<file path="src/rtl/trng_req_arbiter_if.sv">
// trng_req_arbiter_if: consumer-side word bus of the TRNG arbiter.
// req_i level requests, gnt_o one-hot grant, data_o word, level_o fill.
interface trng_req_arbiter_if #(
  parameter int NUM_REQ = 4,
  parameter int DATA_W  = 32,
  parameter int DEPTH   = 4
);
  logic [NUM_REQ-1:0]     req_i;
  logic [NUM_REQ-1:0]     gnt_o;
  logic [DATA_W-1:0]      data_o;
  logic [$clog2(DEPTH):0] level_o;

  modport master (
    output req_i,
    input  gnt_o,
    input  data_o,
    input  level_o
  );

  modport slave (
    input  req_i,
    output gnt_o,
    output data_o,
    output level_o
  );
endinterface

</file>
<file path="src/rtl/trng_req_arbiter.sv">
// trng_req_arbiter: sequences the TRNG (enable/ready/ack), buffers words
// in a hold register + FIFO, shares them round-robin, latches failures.
// Ports: clk_i, rst_i (sync, active-high), start_i, bus (req/gnt/data/
// level), trng_enable_o, trng_ready_i, trng_data_i, trng_ack_o,
// trng_dead_i, err_o (sticky), busy_o (START or RUN).
module trng_req_arbiter #(
  parameter int NUM_REQ = 4,
  parameter int DATA_W  = 32,
  parameter int DEPTH   = 4,
  parameter int TIMEOUT = 1023
) (
  input  logic              clk_i,
  input  logic              rst_i,
  input  logic              start_i,
  trng_req_arbiter_if.slave bus,
  output logic              trng_enable_o,
  input  logic              trng_ready_i,
  input  logic [DATA_W-1:0] trng_data_i,
  output logic              trng_ack_o,
  input  logic              trng_dead_i,
  output logic              err_o,
  output logic              busy_o
);
  localparam int AW = $clog2(DEPTH);
  localparam int PW = $clog2(NUM_REQ);
  localparam int WW = $clog2(TIMEOUT + 1);
  localparam logic [AW:0] FULL = (AW + 1)'(DEPTH);

  typedef enum logic [1:0] {
    S_IDLE,
    S_START,
    S_RUN,
    S_FAILED
  } state_t;

  state_t state_q, state_d;

  logic [DATA_W-1:0] mem [DEPTH];
  logic [AW-1:0]     wr_q, rd_q;
  logic [AW:0]       cnt_q;
  logic [DATA_W-1:0] hold_q;
  logic              hold_v_q;
  logic              ack_q;
  logic [PW-1:0]     rr_q;
  logic [WW-1:0]     wd_q;

  logic          run, full, pop, push, load;
  logic          proto_err, wd_run, wd_hit;
  logic          found;
  logic [PW-1:0] sel, idx;

  // dead overrides every other event of the cycle
  assign run  = (state_q == S_RUN) && !trng_dead_i;
  assign full = (cnt_q == FULL);

  always_comb begin
    found = 1'b0;
    sel   = '0;
    idx   = '0;
    for (int k = 0; k < NUM_REQ; k++) begin
      idx = PW'((int'(rr_q) + k) % NUM_REQ);
      if (!found && bus.req_i[idx]) begin
        found = 1'b1;
        sel   = idx;
      end
    end
  end

  assign pop  = run && (cnt_q != '0) && found;
  // room is judged after this cycle's pop
  assign push = run && hold_v_q && (!full || pop);
  assign load = run && trng_ready_i && !hold_v_q;

  assign proto_err = (state_q == S_RUN) && trng_ready_i && hold_v_q;
  assign wd_run    = (state_q == S_RUN) && !full && !hold_v_q
                     && !trng_ready_i;
  assign wd_hit    = wd_run && (wd_q >= WW'(TIMEOUT - 1));

  always_comb begin
    state_d = state_q;
    unique case (state_q)
      S_IDLE:   if (start_i) state_d = S_START;
      S_START:  state_d = trng_dead_i ? S_FAILED : S_RUN;
      S_RUN:    if (trng_dead_i || proto_err || wd_hit)
                  state_d = S_FAILED;
      S_FAILED: state_d = S_FAILED;
      default:  state_d = S_IDLE;
    endcase
  end

  always_comb begin
    bus.gnt_o = '0;
    if (pop) bus.gnt_o[sel] = 1'b1;
  end

  assign bus.data_o  = pop ? mem[rd_q] : '0;
  assign bus.level_o = cnt_q;

  assign trng_enable_o = (state_q == S_START) && !trng_dead_i;
  assign trng_ack_o    = ack_q && run;
  assign err_o         = (state_q == S_FAILED);
  assign busy_o        = (state_q == S_START) || (state_q == S_RUN);

  always_ff @(posedge clk_i) begin
    if (push) mem[wr_q] <= hold_q;
  end

  always_ff @(posedge clk_i) begin
    if (rst_i) begin
      state_q  <= S_IDLE;
      wr_q     <= '0;
      rd_q     <= '0;
      cnt_q    <= '0;
      hold_q   <= '0;
      hold_v_q <= 1'b0;
      ack_q    <= 1'b0;
      rr_q     <= '0;
      wd_q     <= '0;
    end else begin
      state_q <= state_d;
      if (state_d == S_FAILED) begin
        wr_q     <= '0;
        rd_q     <= '0;
        cnt_q    <= '0;
        hold_v_q <= 1'b0;
        ack_q    <= 1'b0;
        wd_q     <= '0;
      end else begin
        ack_q <= push;
        if (pop) begin
          rd_q <= rd_q + 1'b1;
          rr_q <= (int'(sel) == NUM_REQ - 1) ? '0 : sel + 1'b1;
        end
        if (push) wr_q <= wr_q + 1'b1;
        if (push && !pop) cnt_q <= cnt_q + 1'b1;
        else if (pop && !push) cnt_q <= cnt_q - 1'b1;
        if (push) hold_v_q <= 1'b0;
        if (load) begin
          hold_v_q <= 1'b1;
          hold_q   <= trng_data_i;
        end
        if (state_q != S_RUN || trng_ready_i || full) wd_q <= '0;
        else if (!hold_v_q && wd_q != WW'(TIMEOUT))
          wd_q <= wd_q + 1'b1;
      end
    end
  end
endmodule

</file>
<file path="src/flat_wrapper.sv">
// flat-port wrapper written by rule: the top's interface ports become plain ports
module trng_req_arbiter_flat 
#(
  parameter int NUM_REQ = 4,
  parameter int DATA_W  = 32,
  parameter int DEPTH   = 4,
  parameter int TIMEOUT = 1023
)
  (clk_i, rst_i, start_i, trng_enable_o, trng_ready_i, trng_data_i, trng_ack_o, trng_dead_i, err_o, busy_o, bus_req_i, bus_gnt_o, bus_data_o, bus_level_o);
  trng_req_arbiter_if #(.NUM_REQ(NUM_REQ), .DATA_W(DATA_W), .DEPTH(DEPTH)) bus_i ();
  input  logic clk_i;
  input  logic rst_i;
  input  logic start_i;
  output logic trng_enable_o;
  input  logic trng_ready_i;
  input  logic [DATA_W-1:0] trng_data_i;
  output logic trng_ack_o;
  input  logic trng_dead_i;
  output logic err_o;
  output logic busy_o;
  input wire logic [$bits(bus_i.req_i)-1:0] bus_req_i;
  output wire logic [$bits(bus_i.gnt_o)-1:0] bus_gnt_o;
  output wire logic [$bits(bus_i.data_o)-1:0] bus_data_o;
  output wire logic [$bits(bus_i.level_o)-1:0] bus_level_o;
  assign bus_i.req_i = bus_req_i;
  assign bus_gnt_o = bus_i.gnt_o;
  assign bus_data_o = bus_i.data_o;
  assign bus_level_o = bus_i.level_o;
  trng_req_arbiter #(.NUM_REQ(NUM_REQ), .DATA_W(DATA_W), .DEPTH(DEPTH), .TIMEOUT(TIMEOUT)) u_core (.clk_i(clk_i), .rst_i(rst_i), .start_i(start_i), .bus(bus_i), .trng_enable_o(trng_enable_o), .trng_ready_i(trng_ready_i), .trng_data_i(trng_data_i), .trng_ack_o(trng_ack_o), .trng_dead_i(trng_dead_i), .err_o(err_o), .busy_o(busy_o));
endmodule
</file>
<file path="config.mk">
export PLATFORM = ihp-sg13g2
export DESIGN_NAME = trng_req_arbiter_flat
export DESIGN_NICKNAME = d
export VERILOG_FILES = /design/src/rtl/trng_req_arbiter_if.sv /design/src/rtl/trng_req_arbiter.sv /design/src/flat_wrapper.sv
export SDC_FILE = /design/constraint.sdc
export NUM_CORES = 1
export LEC_CHECK = 0
export BUFFER_PORTS_ARGS = -buffer_cell sg13g2_buf_2
export CORE_ASPECT_RATIO = 1.4
export CORE_UTILIZATION = 56
export DETAILED_ROUTE_END_ITERATION = 6
export PLACE_DENSITY = 0.75
export SETUP_SLACK_MARGIN = 0.1
export SLEW_MARGIN = 40
export SYNTH_ARGS = -nofsm -noshare
export SYNTH_HDL_FRONTEND = slang
export SYNTH_SLANG_ARGS = --single-unit
</file>
<file path="constraint.sdc">
create_clock -name clk_i -period 1.6 [get_ports clk_i]
set_input_delay 0.24 -clock clk_i [delete_from_list [all_inputs] [get_ports clk_i]]
set_output_delay 0.24 -clock clk_i [all_outputs]
set_load 0.01 [all_outputs]
</file>
# [Yosys cells after proc, flatten, opt, wreduce, memory -nomap -nowiden]
# Memories as Yosys holds them, arrays and structs flattened. A register that Yosys moved wholly into a read port is not among the register bits.
# Index checks and enable logic that the tools add are counted.
[op_classes] addsub=9 mux=33 order_cmp=7 reduce_logical=45 eq_ne=8 bitwise_logic=1
[ops] operator="$mux W32" n=1
[ops] operator="$logic_and A1 B1 Y1" n=22
[ops] operator="$mux W2" n=9
[ops] operator="$lt A2 B3 Y1 const B" n=5
[ops] operator="$mux W1" n=14
[ops] operator="$add A10 B1 Y10 const B" n=1
[ops] operator="$ge A10 B10 Y1 const B" n=1
[ops] operator="$ne A10 B10 Y1 const B" n=1
[ops] operator="$logic_not A1 Y1" n=9
[ops] operator="$add A2 B1 Y2 const B" n=4
[ops] operator="$bmux W1 S2" n=4
[ops] operator="$pmux W2 S4" n=1
[ops] operator="$eq A2 B2 Y1 const B" n=3
[ops] operator="$logic_or A1 B1 Y1" n=6
[ops] operator="$mux W3" n=2
[ops] operator="$add A2 B2 Y2 const B" n=2
[ops] operator="$eq A2 B1 Y1 const B" n=2
[ops] operator="$mux W4" n=1
[ops] operator="$reduce_and A2 Y1" n=2
[ops] operator="$reduce_bool A2 Y1" n=2
[ops] operator="$add A3 B1 Y3 const B" n=1
[ops] operator="$eq A3 B3 Y1 const B" n=1
[ops] operator="$reduce_bool A3 Y1" n=1
[ops] operator="$reduce_or A3 Y1" n=1
[ops] operator="7 further kinds" n=7
[totals] n_memories=1 inputBits=41 ff_bits=55 mem_bits_rw=128 out_inout_bits=43
[mem_list] name="u_core.mem" depth=4 width=32 read_ports=1 rd_ports_with_merged_regs=1 wr=1 line="trng_req_arbiter.sv:38" text="logic [DATA_W-1:0] mem [DEPTH];"

# [Longest topological paths before layout]
# Gate-level depths: netlist of the first run.
[logic_depth] depth_word=19 mapped_depth=10 mapped_depth_nobuf=6

# [Worst setup path before layout of the first run]
# OpenSTA, ideal clock, no wires.
[synth_timing] path_kind="in2reg" startpoint="input trng_dead_i" endpoint="memory u_core.mem[0][10]" setup_slack_ps=261 t_required_ps=1478 arrival_ps=1217 cell_stages=8 path_cell_list="buf_16 > nor2_2 > nand3_1 > nand2b_2 > buf_8 > nor3_2 > buf_8 > mux2_1"
[synth_between] elab_chain_cells=8 word_cells_on_any_way=9 cone_classes="mux (2); reduce/logical (7)"
[synth_rtl] element="start: declaration" line="flat_wrapper.sv:18" text="input logic trng_dead_i;"
[synth_rtl] element="$logic_not A1 Y1 *" line="trng_req_arbiter.sv:53" text="assign run = (state_q == S_RUN) && !trng_dead_i;"
[synth_rtl] element="$logic_and A1 B1 Y1 *" line="trng_req_arbiter.sv:53"
[synth_rtl] element="$logic_and A1 B1 Y1 (2 in series)" line="trng_req_arbiter.sv:69" text="assign pop = run && (cnt_q != '0) && found;"
[synth_rtl] element="$logic_or A1 B1 Y1" line="trng_req_arbiter.sv:71" text="assign push = run && hold_v_q && (!full || pop);"
[synth_rtl] element="$logic_and A1 B1 Y1 *" line="trng_req_arbiter.sv:71"
[synth_rtl] element="$mux W1 *" line="trng_req_arbiter.sv:105" text="if (push) mem[wr_q] <= hold_q;"
[synth_rtl] element="$mux W1 (implied by the code) *" line="trng_req_arbiter.sv:105"
[synth_rtl] element="end: declaration" line="trng_req_arbiter.sv:38"
# Every way passes the cells marked *; elsewhere a longest branch is shown, timed or not.

# [Worst setup path in the final report of the first run]
[layout_timing] startpoint="register u_core.state_q[0]" endpoint="output bus_gnt_o[1]"
[layout_between] elab_chain_cells=5
[layout_rtl] element="start: declaration" line="trng_req_arbiter.sv:36" text="state_t state_q, state_d;"
[layout_rtl] element="start signal: assignment" line="trng_req_arbiter.sv:120" text="state_q <= state_d;"
[layout_rtl] element="$eq A2 B2 Y1" line="trng_req_arbiter.sv:53"
[layout_rtl] element="$logic_and A1 B1 Y1" line="trng_req_arbiter.sv:53"
[layout_rtl] element="$logic_and A1 B1 Y1 (2 in series)" line="trng_req_arbiter.sv:69"
[layout_rtl] element="$mux W4" line="trng_req_arbiter.sv:93" text="if (pop) bus.gnt_o[sel] = 1'b1;"
[layout_rtl] element="end: declaration" line="flat_wrapper.sv:22" text="output wire logic [$bits(bus_i.gnt_o)-1:0] bus_gnt_o;"
# No other way between the ends.

==> metrics, run 1 <==
maximum number of pins on one net before global-route repair 17; largest stage delay on the critical path 0.24 ns; starting utilization of the core area 57.5%; number of antenna violations at the first check in global routing 0; ys flop type sg13g2_dfrbpq_1; HP Class in -> reg; global routing usage on Metal3 13.0%; Sink Count 185; clock buffers created by TritonCTS 49; post-detailed-route via-to-cell ratio 5.57; status finished, violations left; count of buffering cells on the critical path with inverters included 2; shortest clock period the worst path allows after layout 1.52 ns; Switching Power 1.56 mW; final RePlAce weighted congestion 0.512; power share of the clock group 40.1%; arrival time of data at the critical path endpoint 1.28 ns; fraction of Metal2 tracks used by global routing 23.6%; relative slew slack 89.0%; sequential share of power 57.9%; cell internal power dissipation 9.35 mW; number of port buffers 83; leakage power of the design 607 nW; Max Transition Viols Final 0; library cell occupying the most area in the post-synthesis netlist sg13g2_dfrbpq_1; setup repair after global routing missed its margin yes; clock latency of the later-clocked register in the worst-skew pair 0.36 ns; Metal4 capacity usage during global routing 0.0982%; fraction of post-synthesis cell area in the top cell type by area 58.3%; CTS Root Cell sg13g2_buf_8; count of maximum capacitance violations 0; startpoint types flop; highest achievable clock rate 656 MHz; power per cell area 556 mW/mm^2; leading post-synthesis cells by cell area sg13g2_dfrbpq_1 (58%), sg13g2_mux2_1 (15%), sg13g2_mux4_1 (7.8%); Tap Cells 0; Required @ worst endpoint 1.36 ns; TNS Setup 0 ns; failing checks max-fanout violations; Worst path slowest cell sg13g2_or4_2; floorplan die width 176 microns; number of nets in the final layout 1041; max-fanout violation count 1; synthesized area per cell 24.0 sq um; most common cell type on the critical path sg13g2_buf_2; CP Cell Sequence nand2b_2 > buf_2 > or4_2 > nor3_1 > buf_2; post-synthesis instance area 0.0155 sq mm; CTS tree built; type of the setup path with the least slack reg -> out; detailed-router iteration count before antenna repair 4; Post-route DRC 0; estimated wirelength of the detail-placed design 19600 microns; largest delay contributor family on the critical path simple AND/OR/NAND/NOR gates; number of diodes added for antenna fixing 0; Placement Rows 51; Post-synth top cells sg13g2_dfrbpq_1 (185), sg13g2_mux2_1 (128), sg13g2_nand2_1 (75), sg13g2_a21oi_1 (45), sg13g2_and2_1 (36); Post-Route Utilization 72.7%; DIE HEIGHT 232 microns; ports placed on the boundary 84; area growth from synthesis to layout 26.3%; number of placed cells counting well taps 931; pin slew with the least headroom to its limit 0.276 ns; final-report setup violation count 0; top fanout value on the critical path 6; peak-usage layer in the global routing report Metal2; final global-route overflow total 0; Seq/Total Area, Yosys 58.3%; count of cell types in the netlist 35; portion of the clock cycle consumed by the worst path in the final layout 95.2%; non-filler instance count after layout 1005; Fin Clk Skew 0.00624 ns; final hold viol count 0; nature of the critical path endpoint output pin; Die Area 0.0408 sq mm; overall fraction of global-route tracks in use 8.88%; Gate power share 2.0%; post-detailed-route count of antenna-violating nets 0; total number of vias 5595; cts hold-fix bufs 0; Placeable Area 0.0270 sq mm; total wire length after detailed routing 26600 microns; maximum root-to-sink buffer count 3; post-DR wirelength/cell 26.4 microns; proportion of layout cells with a drive suffix above 1 19.5%; Sw Ratio 14.3%; post-synthesis register bit count 185; leading cell type by number of instances after synthesis sg13g2_dfrbpq_1; number of DRC violations after detailed-routing iteration 0 275; global-route wire length before repair 41800 microns; number of levels the H-tree was split into 5; total number of yosys warnings 1; clock-pin transition on the worst setup and hold timing paths 0.03 ns; Syn Inst Count 649; peak supply drop 8.81 mV; vias in the first global route 6148
## metrics by stage
stage / hold slack (ns) / instance area [sq um] / setup slack, ns / power [mW]
2_1_floorplan: 0.260 / 16900 / 0.261 / 6.49
3_3_place_gp: 0.270 / 17700 / 0.117 / 6.56
3_5_place_dp: 0.291 / 17700 / 0.0591 / 6.57
4_1_cts: 0.0260 / 19500 / 0.0643 / 10.9
5_1_grt: 0.0171 / 19600 / 0.000714 / 11.2
6_report: 0.0468 / 19600 / 0.0761 / 10.9
## flip-flops by register name, indices dropped and copies added (netlist names), named ones only
| name | flops |
|---|---|
| u_core.hold_q | 32 |
| u_core.wd_q | 10 |
| u_core.ack_q | 1 |
| u_core.mem | 128 |
| u_core.wr_q | 2 |
| u_core.bus.level_o | 3 |
| u_core.hold_v_q | 1 |
| u_core.rd_q | 2 |
| u_core.rr_q | 2 |
| u_core.state_q | 2 |
## power by group through the flow
stage	combinational (mW)	sequential [mW]	clock (mW)
final	0.214	6.32	4.38
after global routing	0.241	6.32	4.61
after CTS	0.199	6.32	4.42
after detailed placement	0.191	6.38	0
after global placement	0.185	6.38	0
after floorplan	0.124	6.37	0
## layout by cell type (no fill, tap or decap), types with 23 or more instances in the layout
cell / synthesis / routed
sg13g2_a21oi_1: 45 / 43
sg13g2_and2_1: 36 / 35
sg13g2_buf_1: 29 / 41
sg13g2_buf_2: 1 / 97
sg13g2_buf_8: 14 / 51
sg13g2_dfrbpq_1: 185 / 177
sg13g2_mux2_1: 128 / 128
sg13g2_mux4_1: 32 / 32
sg13g2_nand2_1: 75 / 74
sg13g2_nor2_1: 25 / 23
sg13g2_tiehi: 1 / 185
## worst min-delay path: cells and delay by family
kind | cells | cell delay (ns)
AOI/OAI and AO/OA | 1 | 0.05
and+or+nand+nor | 1 | 0.03
buffers and inverters | 1 | 0.06
## per-layer routing
metal,vias up,routed length (microns)
Metal5,-,0
Metal4,0,445
Metal3,79,10800
Metal2,2526,15300
Metal1,2990,-
## final cells by class
type | count | area [sq um]
inverters | 8 | 43.5
tie cells | 185 | 1340
flip-flops and latches | 185 | 9080
multi-input cells | 407 | 5820
clock inverters | 7 | 38.1
repair buffers | 164 | 1810
fillers | 1114 | 7380
clock buffers | 49 | 1500
## final timing paths
kind                                           start                        endpoint  slack, ns  cells past startpoint
setup / recovery        u_core.state_q[0]$_SDFF_PP0_                    bus_gnt_o[1]       0.08                      5
hold / removal                       trng_data_i[30]  u_core.hold_q[30]$_SDFFE_PP0P_       0.05                      3
setup reg to reg  u_core.bus.level_o[0]$_SDFFE_PP0P_      u_core.mem[2][9]$_DFFE_PP_       0.23                      9
hold reg to reg          u_core.wd_q[9]$_SDFFE_PP0P_     u_core.wd_q[9]$_SDFFE_PP0P_       0.30                      2
## logic make-up after synthesis
family | after synthesis | synth area share [%]
xor gates and xnor gates | 14 | 1.31
buffers and inverters | 56 | 4.39
DFF | 185 | 58.3
AOI/OAI and AO/OA | 51 | 3.00
muxes | 162 | 23.0
other | 1 | 0.0467
and+or+nand+nor | 180 | 9.92
## timing repair
| action | CTS | global route |
|---|---|---|
| pin swaps | 1 | 1 |
| resized for setup | 27 | 14 |
| setup buffers | 12 | 6 |
| endpoints found under the setup margin | 36 | 49 |
Note: power is estimated with default switching activity, not from simulation.
==> run 2, diff against run 1 <==
- RECOVER_POWER: unset -> 100
==> run 2 against run 1 <==
The flow still finishes with violations (max-fanout violations). Cell count is the same. Critical path depth is the same. Power is essentially flat. Sequential cell count is the same. Critical endpoint unchanged. Die area is the same. Critical path type unchanged. Register-to-register slack lost 0.13 ns. Final area is essentially flat. First-iteration DRC count grew 11%. Hold slack gained 0.00073 ns. Clock skew is essentially flat.
==> metrics, run 2 (synthesis results as in run 1) <==
status finished, violations left; failing checks max-fanout violations; total number of vias 5577; CP Cell Sequence nand2b_2 > buf_1 > or4_2 > nor3_1 > buf_2; number of levels the H-tree was split into 5; most common cell after layout, fill and taps aside sg13g2_tiehi; Worst path slowest cell sg13g2_or4_2; highest achievable clock rate 640 MHz; number of DRC violations after detailed-routing iteration 0 306; type of the setup path with the least slack reg -> out; proportion of layout cells with a drive suffix above 1 18.9%; area growth from synthesis to layout 26.2%; startpoint types flop; Max Transition Viols Final 0; number of nets in the final layout 1041; HP Class in -> reg; post-DR wirelength/cell 26.5 microns; leakage power of the design 607 nW; pin slew with the least headroom to its limit 0.330 ns; setup repair after global routing missed its margin yes; CTS tree built; floorplan die width 176 microns; relative slew slack 86.9%; Placement Rows 51; CTS Root Cell sg13g2_buf_8; power per cell area 556 mW/mm^2; Post-route DRC 0; top fanout value on the critical path 6; maximum root-to-sink buffer count 3; biggest regs u_core.mem (128), u_core.hold_q (32), u_core.wd_q (10); starting utilization of the core area 57.5%; register with the highest flop count u_core.mem; vias in the first global route 6148; post-detailed-route via-to-cell ratio 5.55; Total Power 10.9 mW; number of diodes added for antenna fixing 0; final-report setup violation count 0; max-fanout violation count 1; number of antenna violations at the first check in global routing 0; arrival time of data at the critical path endpoint 1.32 ns; count of maximum capacitance violations 0; Tap Cells 0; detailed-router iteration count before antenna repair 4; Die Area 0.0408 sq mm; non-filler instance count after layout 1005; largest delay contributor family on the critical path simple AND/OR/NAND/NOR gates; global-route wire length before repair 41800 microns; portion of the clock cycle consumed by the worst path in the final layout 97.6%; max reg flops 128; post-detailed-route count of antenna-violating nets 0; overall fraction of global-route tracks in use 8.88%; peak supply drop 8.80 mV; DIE HEIGHT 232 microns; maximum number of pins on one net before global-route repair 17; most frequent cells in the layout sg13g2_tiehi (185), sg13g2_dfrbpq_1 (178), sg13g2_mux2_1 (128); number of port buffers 83; clock buffers created by TritonCTS 49; Placeable Area 0.0270 sq mm; final RePlAce weighted congestion 0.512; total wire length after detailed routing 26600 microns; final global-route overflow total 0; ports placed on the boundary 84; Filler cells 1119; number of placed cells counting well taps 931; nature of the critical path endpoint output pin; clock latency of the later-clocked register in the worst-skew pair 0.36 ns; flop-to-flop setup slack 0.10 ns; Fin Clk Skew 0.00597 ns; final hold viol count 0; Sink Count 185; count of buffering cells on the critical path with inverters included 2; estimated wirelength of the detail-placed design 19600 microns; largest stage delay on the critical path 0.25 ns; Required @ worst endpoint 1.36 ns; shortest clock period the worst path allows after layout 1.56 ns; clock-pin transition on the worst setup and hold timing paths 0.03 ns
[run 2: cell types whose count changed in the layout (fill, tap and decap cells not counted)]
cell,previous run,this run
sg13g2_buf_1,41,45
sg13g2_buf_2,97,93
sg13g2_a21oi_1,43,44
sg13g2_a21oi_2,2,1
sg13g2_dfrbpq_1,177,178
sg13g2_dfrbpq_2,8,7
[run 2: power by group]
group          switching [mW]  internal (mW)
clock network            1.40           2.98
registers              0.0188           6.30
logic                   0.140         0.0727
total                    1.56           9.35
[run 2: area by class of cell]
| class | count | area [sq um] | area share [%] |
|---|---|---|---|
| Clock buffer | 49 | 1500 | 7.66 |
| Sequential cell | 185 | 9080 | 46.2 |
| Tie cell | 185 | 1340 | 6.84 |
| Clock inverter | 7 | 38.1 | 0.194 |
| Timing Repair Buffer | 164 | 1800 | 9.19 |
| Multi-Input combinational cell | 407 | 5820 | 29.6 |
| Inverter | 8 | 43.5 | 0.222 |
[run 2: final timing paths]
kind,depth (start not counted),start,to
worst max-delay path,5,u_core.state_q[0]$_SDFF_PP0_,bus_gnt_o[1]
worst min-delay path,3,trng_data_i[27],u_core.hold_q[27]$_SDFFE_PP0P_
worst max register to register,8,u_core.bus.level_o[0]$_SDFFE_PP0P_,u_core.rd_q[1]$_SDFFE_PP0P_
worst min register to register,2,u_core.wd_q[9]$_SDFFE_PP0P_,u_core.wd_q[9]$_SDFFE_PP0P_
[run 2: timing repair]
item / 4_1_cts / 5_1_grt
resized for setup: 27 / 14
endpoints found under the setup margin: 36 / 49
hold buffers: 0 / 0
pin swaps: 1 / 1
setup buffers: 12 / 6
[run 2: worst register-to-register path, stage by stage, from the launching register on]
cell             delay [ns]
sg13g2_dfrbpq_2        0.19
sg13g2_buf_1           0.12
sg13g2_nor2_1          0.15
sg13g2_nand2_1         0.08
sg13g2_and2_1          0.09
sg13g2_a21oi_1         0.27
sg13g2_nand2b_1        0.25
sg13g2_buf_8           0.14
sg13g2_nor2_1          0.08
[run 2: metal layers]
layer   global-route usage, %  wire (microns)
Metal3                   13.0           10800
Metal2                   23.6           15400
Metal5                      0               0
Metal4                 0.0982             378
[run 2: stage by stage]
step | TNS (ns) | hold WS [ns] | utilization (%) | cell area (sq um) | setup slack [ns]
detailed placement | 0 | 0.291 | 65.6 | 17700 | 0.0591
CTS | 0 | 0.0260 | 72.1 | 19500 | 0.0643
floorplan | 0 | 0.260 | - | 16900 | 0.261
finish | 0 | 0.0475 | 72.6 | 19600 | 0.0386
global route | -0.0502 | 0.0171 | 72.6 | 19600 | -0.0355
global placement | 0 | 0.270 | 65.6 | 17700 | 0.117
==> run 3, diff against run 2 <==
- BUFFER_PORTS_ARGS: -buffer_cell sg13g2_buf_2 -> unset
- CTS_BUF_LIST: unset -> sg13g2_buf_4
- DONT_BUFFER_PORTS: unset -> 1
- PLACE_DENSITY: 0.75 -> 0.71
==> run 3 against run 2 <==
The run still ends with max-fanout violations unresolved. Clock power decreased by 50%. Via count decreased by 2.8%. Global-route usage shrank 0.16 points. Combinational power rose by 5%. Sequential cell count unchanged. Clock-buffer cell count unchanged. Hold slack improved by 0.10 ns. Die area did not move. Power decreased by 20%. Non-clock buffer count is 46 lower. Largest cell class unchanged.
==> metrics, run 3 (synthesis results as in run 1) <==
maximum root-to-sink buffer count 3; total wire length after detailed routing 26500 microns; Die Area 0.0408 sq mm; leakage power of the design 641 nW; most frequent cells in the layout sg13g2_tiehi (185), sg13g2_dfrbpq_1 (179), sg13g2_mux2_1 (128); failing checks max-fanout violations; clock-pin transition on the worst setup and hold timing paths 0.05 ns; peak supply drop 5.47 mV; post-DR wirelength/cell 27.6 microns; estimated wirelength of the detail-placed design 18900 microns; clock latency of the later-clocked register in the worst-skew pair 0.39 ns; Placeable Area 0.0270 sq mm; type of the setup path with the least slack reg -> out; area growth from synthesis to layout 20.1%; DIE HEIGHT 232 microns; arrival time of data at the critical path endpoint 1.33 ns; final hold viol count 0; max-fanout violation count 1; maximum number of pins on one net before global-route repair 37; setup repair after global routing missed its margin yes; count of maximum capacitance violations 0; number of DRC violations after detailed-routing iteration 0 291; number of port buffers 0; relative slew slack 88.2%; clock buffers created by TritonCTS 49; portion of the clock cycle consumed by the worst path in the final layout 98.4%; number of diodes added for antenna fixing 0; Placement Rows 51; number of levels the H-tree was split into 5; ports placed on the boundary 84; overall fraction of global-route tracks in use 8.72%; starting utilization of the core area 57.5%; number of nets in the final layout 995; status finished, violations left; top fanout value on the critical path 5; CTS Root Cell sg13g2_buf_4; Gate power share 2.6%; vias in the first global route 5787; Post-route DRC 0; sequential share of power 72.1%; Max Transition Viols Final 0; post-detailed-route via-to-cell ratio 5.65; register with the highest flop count u_core.mem; highest achievable clock rate 635 MHz; non-filler instance count after layout 959; Tap Cells 0; total number of vias 5421; Sink Count 185; final RePlAce weighted congestion 0.520; power per cell area 467 mW/mm^2; cell internal power dissipation 7.50 mW; number of placed cells counting well taps 842; most common cell after layout, fill and taps aside sg13g2_tiehi; final-report setup violation count 0; Switching Power 1.23 mW; startpoint types flop; CTS tree built; power share of the clock group 25.3%; TNS Setup 0 ns; shortest clock period the worst path allows after layout 1.57 ns; pin slew with the least headroom to its limit 0.296 ns; Fin Clk Skew 0.0106 ns; post-detailed-route count of antenna-violating nets 0; HP Class in -> reg; biggest regs u_core.mem (128), u_core.hold_q (32), u_core.wd_q (10); floorplan die width 176 microns; proportion of layout cells with a drive suffix above 1 14.4%; nature of the critical path endpoint output pin; max reg flops 128; Required @ worst endpoint 1.36 ns; number of antenna violations at the first check in global routing 0; Sw Ratio 14.0%; global-route wire length before repair 40700 microns; final global-route overflow total 0; detailed-router iteration count before antenna repair 4
run 3: worst max-delay path, stage by stage, from the launching register on:
cell and delay, ns:
sg13g2_dfrbpq_2 0.20, sg13g2_nand2b_1 0.13, sg13g2_nor4_2 0.22, sg13g2_buf_8 0.15, sg13g2_buf_16 0.08, sg13g2_buf_16 0.06, sg13g2_and2_2 0.11
run 3: layout make-up:
type                            instances  area, sq um
Sequential cell                       185         9070
Inverter                                8         43.5
Clock inverter                          7         38.1
Fill cell                            1178         8350
Clock buffer                           49          711
Tie cell                              185         1340
Timing Repair Buffer                  118         1590
Multi-Input combinational cell        407         5880
run 3: timing repair:
action	in CTS	in global routing
setup buffers	7	12
setup endpoints to repair	65	117
hold endpoints to repair	36	2
pin swaps	3	5
hold buffers	35	1
resized for setup	69	27
run 3: per-stage QoR:
stage                     util, %  power [mW]  area, sq um  setup slack [ns]  hold WS (ns)
after global placement       61.9        6.50        16700             0.143         0.269
after CTS                    67.9        8.74        18400            0.0148       0.00421
after global routing         69.1        8.99        18700            -0.102         0.147
after detailed placement     61.9        6.51        16700            0.0766         0.279
after floorplan                 -        6.49        16900             0.261         0.260
final                        69.1        8.73        18700            0.0256         0.151
run 3: metal layers:
metal / vias up / GRT usage, % / wire length, microns
Metal1: 2874 / - / -
Metal2: 2469 / 23.4 / 15300
Metal4: 0 / 0.0109 / 475
Metal5: - / 0 / 0
Metal3: 78 / 12.6 / 10700
run 3: worst paths after layout:
check	depth (start not counted)	slack, ns	startpoint	to
setup / recovery	6	0.03	u_core.state_q[0]$_SDFF_PP0_	bus_data_o[24]
hold / removal	5	0.15	trng_dead_i	u_core.wr_q[1]$_SDFFE_PP0P_
setup reg to reg	8	0.08	u_core.state_q[0]$_SDFF_PP0_	u_core.mem[0][0]$_DFFE_PP_
hold reg to reg	2	0.29	u_core.wd_q[9]$_SDFFE_PP0P_	u_core.wd_q[9]$_SDFFE_PP0P_
run 3: power groups by stage:
stage / registers [mW] / logic (mW) / clock network [mW]
after floorplan: 6.37 / 0.124 / 0
after global placement: 6.38 / 0.127 / 0
after detailed placement: 6.38 / 0.131 / 0
after CTS: 6.30 / 0.198 / 2.24
after global routing: 6.29 / 0.252 / 2.45
final: 6.30 / 0.224 / 2.21
